[config.mk]
export PLATFORM = ihp-sg13g2
export DESIGN_NAME = if_id_decode
export DESIGN_NICKNAME = d
export VERILOG_FILES = /design/src/rtl/if_id_decode.sv
export SDC_FILE = /design/constraint.sdc
export NUM_CORES = 1
export LEC_CHECK = 0
export CORE_ASPECT_RATIO = 0.6
export CORE_MARGIN = 20
export CORE_UTILIZATION = 45
export CTS_CLUSTER_DIAMETER = 50
export DETAILED_ROUTE_END_ITERATION = 16
export DONT_BUFFER_PORTS = 1
export GPL_TIMING_DRIVEN = 1
export PLACE_DENSITY = 0.63
export SYNTH_ARGS = -nofsm -noshare
export SYNTH_HDL_FRONTEND = slang
export SYNTH_SLANG_ARGS = --single-unit
[constraint.sdc]
create_clock -name Clock -period 0.8 [get_ports Clock]
set_input_delay 0.04 -clock Clock [delete_from_list [all_inputs] [get_ports Clock]]
set_output_delay 0.04 -clock Clock [all_outputs]
set_load 0.03 [all_outputs]
[src/rtl/if_id_decode.sv]
// IF/ID pipeline register with combinational field decode, immediate extension and load-use hazard stall.
// Build option: define HAZARD_DETECT_EN to enable stall detection, the EX bubble and the stall counter.
module if_id_decode (
  input  logic        Clock,
  input  logic        Reset,
  input  logic [31:0] Instr_In,
  input  logic [31:0] PC_In,
  input  logic        Valid_In,
  input  logic        Flush,
  input  logic        Ex_MemRead,
  input  logic [4:0]  Ex_Rt,
  output logic [4:0]  Read_Register1,
  output logic [4:0]  Read_Register2,
  output logic [4:0]  Dest_Register,
  output logic [31:0] Imm_Ext,
  output logic [5:0]  Opcode,
  output logic [5:0]  Funct,
  output logic [31:0] PC_Out,
  output logic        Valid_Out,
  output logic        Stall_Out,
  output logic        Ex_Bubble,
  output logic [15:0] Stall_Count
);

  localparam logic [5:0] OP_RTYPE = 6'h00;
  localparam logic [5:0] OP_JAL   = 6'h03;
  localparam logic [5:0] OP_ANDI  = 6'h0C;
  localparam logic [5:0] OP_ORI   = 6'h0D;
  localparam logic [5:0] OP_XORI  = 6'h0E;
  localparam logic [4:0] REG_RA   = 5'd31;

  logic [31:0] instr_q, instr_d;
  logic [31:0] pc_q, pc_d;
  logic        valid_q, valid_d;
  logic [15:0] stall_cnt_q, stall_cnt_d;
  logic        stall;

  function automatic logic [15:0] sat_inc16(input logic [15:0] v);
    return (v == 16'hFFFF) ? v : v + 16'd1;
  endfunction

  function automatic logic [31:0] ext_imm(input logic [5:0] op, input logic [15:0] imm);
    logic signed [15:0] imm_s;
    imm_s = imm;
    if (op == OP_ANDI || op == OP_ORI || op == OP_XORI)
      return {16'h0000, imm};
    return 32'(imm_s);
  endfunction

`ifdef HAZARD_DETECT_EN
  // Load-use hazard: the load in EX writes a register this instruction reads.
  always_comb begin
    stall = valid_q && Ex_MemRead && (Ex_Rt != 5'd0) &&
            ((Ex_Rt == instr_q[25:21]) || (Ex_Rt == instr_q[20:16]));
  end

  always_comb begin
    stall_cnt_d = stall_cnt_q;
    if (stall)
      stall_cnt_d = sat_inc16(stall_cnt_q);
  end
`else
  logic unused_hazard_inputs;
  assign unused_hazard_inputs = ^{Ex_MemRead, Ex_Rt, sat_inc16(stall_cnt_q)};
  assign stall       = 1'b0;
  assign stall_cnt_d = 16'h0000;
`endif

  always_comb begin
    instr_d = instr_q;
    pc_d    = pc_q;
    valid_d = valid_q;
    if (Flush) begin
      instr_d = 32'h0;
      pc_d    = 32'h0;
      valid_d = 1'b0;
    end else if (!stall) begin
      instr_d = Valid_In ? Instr_In : 32'h0;
      pc_d    = PC_In;
      valid_d = Valid_In;
    end
  end

  // IF/ID stage boundary
  always_ff @(posedge Clock or negedge Reset) begin
    if (!Reset) begin
      instr_q     <= 32'h0;
      pc_q        <= 32'h0;
      valid_q     <= 1'b0;
      stall_cnt_q <= 16'h0;
    end else begin
      instr_q     <= instr_d;
      pc_q        <= pc_d;
      valid_q     <= valid_d;
      stall_cnt_q <= stall_cnt_d;
    end
  end

  always_comb begin
    Opcode         = instr_q[31:26];
    Read_Register1 = instr_q[25:21];
    Read_Register2 = instr_q[20:16];
    Funct          = instr_q[5:0];
    Imm_Ext        = ext_imm(instr_q[31:26], instr_q[15:0]);
    case (instr_q[31:26])
      OP_RTYPE: Dest_Register = instr_q[15:11];
      OP_JAL:   Dest_Register = REG_RA;
      default:  Dest_Register = instr_q[20:16];
    endcase
  end

  assign PC_Out      = pc_q;
  assign Valid_Out   = valid_q;
  assign Stall_Out   = stall;
  assign Ex_Bubble   = stall;
  assign Stall_Count = stall_cnt_q;

endmodule

-- Yosys cells after proc, flatten, opt, wreduce, memory -nomap -nowiden
Index checks and enable logic that the tools add are counted.
- register bits after elaboration: 65
- word-level logic and storage cells: 18
- equality and inequality tests: 4
- mux-type cells: 8
- reductions and logical operators: 3
- operator list (cell ; number):
    32-bit 2-to-1 mux ; 5
    6-bit by 4-bit == test with 1-bit output (second input constant) ; 3
    5-bit one-hot mux with 2 select lines ; 1
    6-bit by 2-bit == test with 1-bit output (second input constant) ; 1
    6-bit logical NOT ; 1
    1-bit logical OR ; 2
    1-bit 2-to-1 mux ; 2

-- Depth between registers and ports, before layout
Gate-level depths: netlist (run 1).
- depth in word-level cells: 5
- gate-level depth with buffers: 5

-- Worst setup path after synthesis (run 1)
OpenSTA, ideal clock, no wires.
- kind: register to output
- start point: reg instr_q[27]
- end point: out Imm_Ext[17]
- data arrival time: 1.098 ns
- required time: 0.760 ns
- setup slack: -0.338 ns
- stages on the path, launching flop included: 5
- path buffers: 1
- cells stage by stage: dfrbpq_1 and2_1 nor4_1 nor2_1 buf_1
- cells in the longest elaborated chain, start to end: 5
- ends and longest elaborated chain (item ; RTL line ; source):
    start, declared ; 32 ; logic [31:0] instr_q, instr_d;
    start signal, assigned ; 92 ; instr_q <= instr_d;
    6-bit by 4-bit == test with 1-bit output ; 45 ; if (op == OP_ANDI || op == OP_ORI || op == OP_XORI)
    1-bit logical OR ; 45 ;
    1-bit logical OR * ; 45 ;
    1-bit 2-to-1 mux * ; 45 ;
    32-bit 2-to-1 mux * ; 47 ; return 32'(imm_s);
    end, declared ; 15 ; output logic [31:0] Imm_Ext,
Mark *: on every way between the ends. The rest lies on a longest branch, timed or not.

-- Final worst setup path (run 1)
- start point: reg instr_q[30]
- end point: out Dest_Register[4]
- cells in the longest elaborated chain, start to end: 2
- ends and longest elaborated chain (item ; RTL line ; source):
    6-bit by 2-bit == test with 1-bit output / 6-bit logical NOT (equally long branches) ; 105 ; case (instr_q[31:26])
    5-bit one-hot mux with 2 select lines * ; 105 ;
    end, declared ; 14 ; output logic [4:0] Dest_Register,
Marks and branches as above.

==> flow_metrics.env, run 1 <==
export IMPL_status="finished, violations left"
export IMPL_violations="negative hold slack, max-fanout violations, negative setup slack"
export IMPL_num_rows=19
export IMPL_drive_gt1_share_pct=15.5
export IMPL_grt_max_degree=66
export IMPL_path_delay_family="compound AO/OA/AOI/OAI gates"
export IMPL_drt_iter0_drc=51
export IMPL_cts_path_max_buffers=2
export IMPL_synth_cells=201
export IMPL_grt_pass1_vias=1779
export IMPL_fin_hold_ws_ps=-184
export IMPL_h_tree_depth=4
export IMPL_drt_vias_per_instance=5.04
export IMPL_cp_max_fo=5
export IMPL_metal3WireLength_mm=4.61
export IMPL_drv_fanout=1
export IMPL_hold_viol_final=65
export IMPL_seq_area_frac_synth_pct=72.7
export IMPL_hold_buffers=66
export IMPL_start_util_pct=47.9
export IMPL_syn_to_final_growth_pct=43.0
export IMPL_fmax_mhz=831
export IMPL_finalCritPeriodShare_pct=150
export IMPL_drt_pass1_iterations=4
export IMPL_finalWirelength_mm=10.7
export IMPL_final_area_um2=6260
export IMPL_irDropWorstVdd_uv=14200
export IMPL_syn_area_um2=4380
export IMPL_wl_per_cell_um=34.4
export IMPL_tap_cell_count=0
export IMPL_ys_types=15
export IMPL_antenna_found_initial=0
export IMPL_holdCritPathClass="in2async"
export IMPL_layout_min_cycle_time_ps=1200
export IMPL_track_usage_pct=7.40
export IMPL_place_hpwl_mm=7.53
export IMPL_pre_cts_slack_ps=-51.7
export IMPL_io_buffers=0
export IMPL_cts_clk_slew_worst_paths_ps=30
export IMPL_die_y_um=116
export IMPL_cp_slowest_stage_delay_ps=190
export IMPL_slew_viol_final=0
export IMPL_dr_wl_metal4_um=12
export IMPL_via_count=1561
export IMPL_required_ps=760
export IMPL_worst_slack_ps=-403
export IMPL_cts_inserted_buffers=17
export IMPL_avgSynthCellArea_um2=21.8
export IMPL_yosysWarningCount=1
export IMPL_design_core_area_um2=9140
export IMPL_endpoint_kind="output port"
export IMPL_gp_congestion=0.580
export IMPL_timing_worst_slew_pin_value_ps=270
export IMPL_grt_pass1_wl_mm=15.1
export IMPL_placed_area_um2=4600
export IMPL_critPathKind="reg2out"
export IMPL_setup_violations=21
export IMPL_rsz0062_at_grt="yes"
export IMPL_antenna_cells=0
export IMPL_drv_cap=0
export IMPL_die_area_um2=19500
export IMPL_final_nets=371
export IMPL_p_per_area_nw_per_um2=1250
export IMPL_cpMaxStageDelayCell="dfrbpq_2"
export IMPL_cp_data_arrival_time_ps=1160
export IMPL_slew_limit_headroom_pct=89.2
export IMPL_ys_ff_latch=65
export IMPL_clock_sinks=65
export IMPL_drt_metal2_wl_mm=6.04
export IMPL_worstPathCellList="nor4_2 > o21ai_1 > buf_4 > a22oi_1 > buf_8"
export IMPL_drc=0
export IMPL_cp_start_kind="flip-flop"
export IMPL_postRouteAntennaNets=0
export IMPL_die_w_um=167
export IMPL_ios=184
export IMPL_power_leakage_uw=0.246
export IMPL_grt_overflow_total=0
export IMPL_root_buffer="buf_4"
export IMPL_cp_buffers_inverters=2
export IMPL_cts_tree="done"
area by class of cell:
type,instances,area [um^2]
Inverter,10,54.4
Multi-Input combinational cell,78,744
Sequential cell,65,3200
Clock buffer,17,392
Tie cell,18,131
Timing Repair Buffer,107,1660
Fill cell,383,2870
Clock inverter,15,81.6
per-stage QoR:
stage / power, uW / cells / setup TNS [ps] / utilization (%) / hold slack [ps]
detailed placement: 5160 / 206 / -138 / 50.4 / 108
floorplan: 5050 / 218 / -1220 / - / 127
global route: 8080 / 310 / -7770 / 68.5 / -201
CTS: 7860 / 304 / -14380 / 67.5 / -177
global placement: 5140 / 206 / 0 / 50.4 / 103
finish: 7840 / 310 / -6320 / 68.5 / -184
state kept, by name, summed over array words and instances, names as in the netlist:
name	cells
PC_Out	32
Valid_Out	1
instr_q	32
final timing paths:
check | slack, ps | end | startpoint | depth (start not counted)
setup / recovery | -400 | Dest_Register[4] | instr_q[30]$_DFF_PN0_ | 5
hold / removal | -180 | instr_q[4]$_DFF_PN0_ | Reset | 0
max in group asynchronous | 940 | instr_q[17]$_DFF_PN0_ | Reset | 0
min in group Clock | 110 | PC_Out[24]$_DFF_PN0_ | Flush | 3
cells by family (layout without fill, tap and decap cells):
group / Yosys count / in the layout / share of synthesized area (%)
flip-flops: 65 / 65 / 72.7
AND/OR/NAND/NOR: 72 / 72 / 15.2
buffers and inverters: 57 / 149 / 10.5
AO/OA/AOI/OAI: 6 / 6 / 1.45
other: 1 / 18 / 0.166
per-layer routing:
| layer | GRT usage [%] | vias up | part of all wire, % |
|---|---|---|---|
| Metal1 | - | 822 | - |
| Metal2 | 18.8 | 731 | 57 |
| Metal3 | 11.6 | 8 | 43 |
| Metal4 | 0.0233 | 0 | 0.11 |
| Metal5 | 0 | - | 0 |
placed cells by master, fill, tap and decap left out, types with 5 or more instances in the layout:
cell           count
dlygate4sd3_1     65
dfrbpq_1          59
and2_1            34
nor2b_1           32
buf_8             28
inv_1             25
buf_1             20
tielo             18
buf_2              6
dfrbpq_2           6
a22oi_1            5
power by group:
part           total (uW)  internal [uW]  switching (uW)
Clock                2490           1560             927
Combinational         639            355             284
Sequential           4720           4550             169
Total                7840           6460            1380
synthesized netlist by cell type:
library cell	n	share of area [%]
nor4_2	1	0.50
nand2_1	1	0.17
tielo	1	0.17
dfrbpq_1	65	73
inv_1	10	1.2
nor4_1	1	0.25
o21ai_1	1	0.21
buf_4	2	0.66
nor2b_1	32	6.6
nor2b_2	1	0.29
nor2_1	2	0.33
and2_1	34	7.0
buf_1	42	7.0
buf_8	3	1.6
a22oi_1	5	1.2
what timing repair did:
item                                    in CTS  in global routing
gates resized for setup                      4                 10
pin swaps                                    4                  1
endpoints found under the setup margin      23                 57
setup buffers                                0                  1
hold endpoints to repair                   130                 65
(Power assumes the default switching activity.)
==> inputs of run 2 (changes only) <==
- CORE_UTILIZATION: 45 -> 40
- PLACE_DENSITY: 0.63 -> unset
==> run 2 against run 1 <==
Effect of this change: sequential share of layout area is 1.2 points higher; clock power hardly changed; final cell count is 0.65% lower; fmax is 7.2% higher; flip-flop and latch count stayed put; count of clock-buffer cells in the layout stayed put; largest power group unchanged; the flow still finishes with violations (negative hold slack, max-fanout violations, negative setup slack); first-iteration DRC count is 2.0% lower; core utilization is 8.5 points lower.
==> flow_metrics.env, run 2 (synthesis gave the netlist of run 1 again) <==
export IMPL_fin_hold_ws_ps=-190
export IMPL_cts_inserted_buffers=17
export IMPL_root_buffer="buf_4"
export IMPL_num_rows=20
export IMPL_die_area_um2=21200
export IMPL_via_count=1534
export IMPL_cp_start_kind="flip-flop"
export IMPL_fmax_mhz=891
export IMPL_drt_vias_per_instance=4.98
export IMPL_tap_cell_count=0
export IMPL_p_per_area_nw_per_um2=1270
export IMPL_place_inst=204
export IMPL_gr_usage_metal4_pct=0
export IMPL_die_y_um=121
export IMPL_holdCritPathClass="in2async"
export IMPL_cts_path_max_buffers=2
export IMPL_grt_use_metal2_pct=17.9
export IMPL_layout_min_cycle_time_ps=1120
export IMPL_finalSetupTns_ps=-6440
export IMPL_power_leakage_uw=0.313
export IMPL_endpoint_kind="output port"
export IMPL_antenna_found_initial=0
export IMPL_slew_limit_headroom_pct=89.0
export IMPL_die_w_um=175
export IMPL_io_buffers=0
export IMPL_hold_viol_final=65
export IMPL_slew_viol_final=0
export IMPL_grt_overflow_total=0
export IMPL_h_tree_depth=4
export IMPL_n_fill_cell=493
export IMPL_syn_to_final_growth_pct=39.7
export IMPL_grt_pass1_vias=1677
export IMPL_metal3_usage_pct=10.9
export IMPL_worst_slack_ps=-322
export IMPL_cts_clk_slew_worst_paths_ps=30
export IMPL_cp_max_fo=5
export IMPL_busiest_layer="Metal2"
export IMPL_clock_sinks=65
export IMPL_drv_fanout=1
export IMPL_fin_cells=308
export IMPL_drive_gt1_share_pct=15.3
export IMPL_timing_worst_slew_pin_value_ps=275
export IMPL_antenna_cells=0
export IMPL_start_util_pct=43.0
export IMPL_mostFrequentLayoutCells="dlygate4sd3_1 (66), dfrbpq_1 (59), and2_1 (34), nor2b_1 (32), inv_1 (25)"
export IMPL_drt_pass1_iterations=4
export IMPL_grt_max_degree=66
export IMPL_pre_cts_slack_ps=-22.8
export IMPL_cp_data_arrival_time_ps=1080
export IMPL_cts_tree="done"
export IMPL_wl_per_cell_um=35.2
export IMPL_setup_violations=21
export IMPL_gp_congestion=0.600
export IMPL_drt_iter0_drc=50
export IMPL_irDropWorstVdd_uv=10600
export IMPL_grt_pass1_wl_mm=15.0
export IMPL_track_usage_pct=6.97
export IMPL_critPathKind="reg2out"
export IMPL_power_uw=7790
export IMPL_finalWirelength_mm=10.8
export IMPL_postRouteAntennaNets=0
export IMPL_final_nets=369
export IMPL_ios=184
export IMPL_required_ps=760
export IMPL_violations="negative hold slack, max-fanout violations, negative setup slack"
export IMPL_drv_cap=0
export IMPL_rsz0062_at_grt="yes"
export IMPL_hold_buffers=66
export IMPL_drc=0
export IMPL_place_hpwl_mm=7.23
export IMPL_design_core_area_um2=10200
export IMPL_layout_commonest_cell="dlygate4sd3_1"
export IMPL_status="finished, violations left"
export IMPL_finalCritPeriodShare_pct=140
==> run 2: changes by cell type in the layout (fill, tap and decap cells not counted) <==
cell           before  now
buf_1              20   19
buf_2               6   12
buf_4               2    5
buf_8              28   18
dlygate4sd2_1       1    0
dlygate4sd3_1      65   66
==> run 2: report_power, final <==
part,switching (uW),internal [uW],total [uW]
registers,165,4550,4710
clock network,934,1560,2490
logic,273,313,586
total,1370,6420,7790
==> run 2: stage by stage <==
stage	instance area [um^2]	utilization [%]
after floorplan	4530	-
after global placement	4440	43.6
after detailed placement	4440	43.6
after CTS	6020	59.0
after global routing	6120	60.0
final	6120	60.0
==> run 2: worst paths after layout <==
path	endpoint	cells after the start	startpoint
min	PC_Out[6]$_DFF_PN0_	0	Reset
max in group asynchronous	instr_q[13]$_DFF_PN0_	0	Reset
max	Dest_Register[1]	6	instr_q[27]$_DFF_PN0_
min in group Clock	PC_Out[17]$_DFF_PN0_	2	Flush
==> run 2: cell type report <==
type | instances | area [um^2] | share of cell area (%)
Clock buffer | 17 | 392 | 6.41
Timing Repair Buffer | 105 | 1520 | 24.9
Clock inverter | 15 | 81.6 | 1.33
Multi-Input combinational cell | 78 | 744 | 12.2
Tie cell | 18 | 131 | 2.14
Sequential cell | 65 | 3200 | 52.2
Inverter | 10 | 54.4 | 0.890
==> run 2: timing repair <==
item                       CTS  global route
resized for setup            4            12
setup buffers                1             1
setup endpoints to repair   22            71
hold endpoints to repair   130            65
pin swaps                    3             2
==> run 2: critical path, stage by stage (launching register included) <==
cell      delay, ps
dfrbpq_2        180
buf_1            80
nor2_1           80
o21ai_1          80
buf_2           110
a22oi_1          90
buf_2           140
==> run 2: layer usage <==
layer   up-vias  wire (um)
Metal1      813          -
Metal2      715       6060
Metal3        6       4750
Metal4        0         32
Metal5        -          0
==> inputs of run 3 (changes only) <==
- CELL_PAD_IN_SITES_DETAIL_PLACEMENT: unset -> 0
- CELL_PAD_IN_SITES_GLOBAL_PLACEMENT: unset -> 1
- PLACE_DENSITY_LB_ADDON: unset -> 0.1
==> run 3 against run 2 <==
Effect of this change: worst setup slack got worse by 71 ps; the run still ends with negative hold slack, max-fanout violations, negative setup slack unresolved; via count about the same; final cell count increased by 0.97%; critical path type unchanged; power increased by 1.0%; sequential share of layout area decreased by 1.0 points; non-clock buffer count increased by 3; final area increased by 2.0%; fmax decreased by 6.0%; clock power about the same; first-iteration DRC count increased by 30%; highest routed layer unchanged; flip-flop and latch count unchanged.
==> flow_metrics.env, run 3 (synthesis gave the netlist of run 1 again) <==
export IMPL_status="finished, violations left"
export IMPL_violations="negative hold slack, max-fanout violations, negative setup slack"
export IMPL_cp_max_fo=4
export IMPL_clock_sinks=65
export IMPL_pre_cts_slack_ps=-58.2
export IMPL_drt_iter0_drc=65
export IMPL_grt_overflow_total=0
export IMPL_die_area_um2=21200
export IMPL_via_count=1535
export IMPL_start_util_pct=43.0
export IMPL_layout_commonest_cell="dlygate4sd3_1"
export IMPL_drt_pass1_iterations=4
export IMPL_required_ps=760
export IMPL_cpMaxStageDelayCell="dfrbpq_2"
export IMPL_hold_buffers=66
export IMPL_finalCritPeriodShare_pct=149
export IMPL_rsz0062_at_grt="yes"
export IMPL_track_usage_pct=6.82
export IMPL_wl_per_cell_um=34.7
export IMPL_grt_pass1_vias=1672
export IMPL_cts_inserted_buffers=17
export IMPL_design_core_area_um2=10200
export IMPL_cp_buffers_inverters=2
export IMPL_irDropWorstVdd_uv=10500
export IMPL_drv_cap=0
export IMPL_fmax_mhz=838
export IMPL_io_buffers=0
export IMPL_grt_max_degree=66
export IMPL_p_per_area_nw_per_um2=1260
export IMPL_drv_fanout=1
export IMPL_path_delay_family="compound AO/OA/AOI/OAI gates"
export IMPL_worst_slack_ps=-394
export IMPL_num_rows=20
export IMPL_drive_gt1_share_pct=14.8
export IMPL_power_leakage_uw=0.311
export IMPL_place_hpwl_mm=7.62
export IMPL_mostFrequentLayoutCells="dlygate4sd3_1 (65), dfrbpq_1 (59), and2_1 (32), nor2b_1 (32)"
export IMPL_fin_hold_ws_ps=-193
export IMPL_finish_utilization_pct=61.2
export IMPL_cp_slowest_stage_delay_ps=200
export IMPL_setup_violations=21
export IMPL_drt_vias_per_instance=4.94
export IMPL_final_nets=372
export IMPL_antenna_found_initial=0
export IMPL_hold_viol_final=65
export IMPL_holdCritPathClass="in2async"
export IMPL_syn_to_final_growth_pct=42.5
export IMPL_grt_pass1_wl_mm=14.8
export IMPL_cp_start_kind="flip-flop"
export IMPL_finalSetupTns_ps=-6590
export IMPL_cp_data_arrival_time_ps=1150
export IMPL_slew_viol_final=0
export IMPL_antenna_cells=0
export IMPL_cts_tree="done"
export IMPL_root_buffer="buf_4"
export IMPL_h_tree_depth=4
export IMPL_power_uw=7870
export IMPL_cts_path_max_buffers=2
export IMPL_endpoint_kind="output port"
export IMPL_finalWirelength_mm=10.8
export IMPL_drc=0
export IMPL_postRouteAntennaNets=0
export IMPL_critPathKind="reg2out"
export IMPL_die_w_um=175
export IMPL_layout_min_cycle_time_ps=1190
export IMPL_slew_limit_headroom_pct=88.7
export IMPL_die_y_um=121
export IMPL_worstPathCellList="nor4_2 > o21ai_1 > buf_4 > a22oi_1 > buf_8"
export IMPL_gp_congestion=0.614
export IMPL_cts_clk_slew_worst_paths_ps=30
export IMPL_timing_worst_slew_pin_value_ps=284
export IMPL_tap_cell_count=0
export IMPL_ios=184
## run 3: cell count changes in the layout (fill, tap and decap cells not counted)
cell and change:
and2_1 -2, and2_2 +2, buf_1 +6, buf_16 +1
buf_2 -8, buf_4 -1, buf_8 +5, dlygate4sd2_1 +1
dlygate4sd3_1 -1
## run 3: routing by layer
metal   GRT usage (%)  routed length (um)
Metal4         0.0223                  28
Metal3           10.5                4690
Metal2           17.8                6080
Metal5              0                   0
## run 3: layout make-up
cell class | count | area (um^2)
Multi-Input combinational cell | 78 | 748
Tie cell | 18 | 131
Fill cell | 477 | 3960
Clock inverter | 15 | 81.6
Timing Repair Buffer | 108 | 1640
Inverter | 10 | 54.4
Clock buffer | 17 | 392
Sequential cell | 65 | 3200
## run 3: power breakdown
group          internal [uW]  switching, uW
clock                   1560            953
sequential              4550            169
combinational            360            282
## run 3: per-stage QoR
stage / hold WS, ps / cells / area, um^2
finish: -193 / 311 / 6240
global route: -194 / 311 / 6240
CTS: -183 / 302 / 6130
detailed placement: 106 / 200 / 4510
global placement: 107 / 200 / 4510
floorplan: 127 / 218 / 4530
## run 3: what timing repair did
action / in CTS / in global routing
pin swaps: 7 / 6
resized for setup: 4 / 9
endpoints found under the setup margin: 21 / 68
setup buffers: 4 / 5
hold endpoints to repair: 129 / 65
## run 3: worst max path at each step
stage                          start          endpoint  slack (ps)  depth (start not counted)
2_1_floorplan  instr_q[27]$_DFF_PN0_       Imm_Ext[17]         -80                          4
3_3_place_gp   instr_q[30]$_DFF_PN0_  Dest_Register[0]         -10                          4
3_5_place_dp   instr_q[30]$_DFF_PN0_  Dest_Register[1]         -60                          4
4_1_cts        instr_q[29]$_DFF_PN0_  Dest_Register[1]        -370                          5
5_1_grt        instr_q[28]$_DFF_PN0_  Dest_Register[1]        -490                          5
6_report       instr_q[28]$_DFF_PN0_  Dest_Register[2]        -390                          5
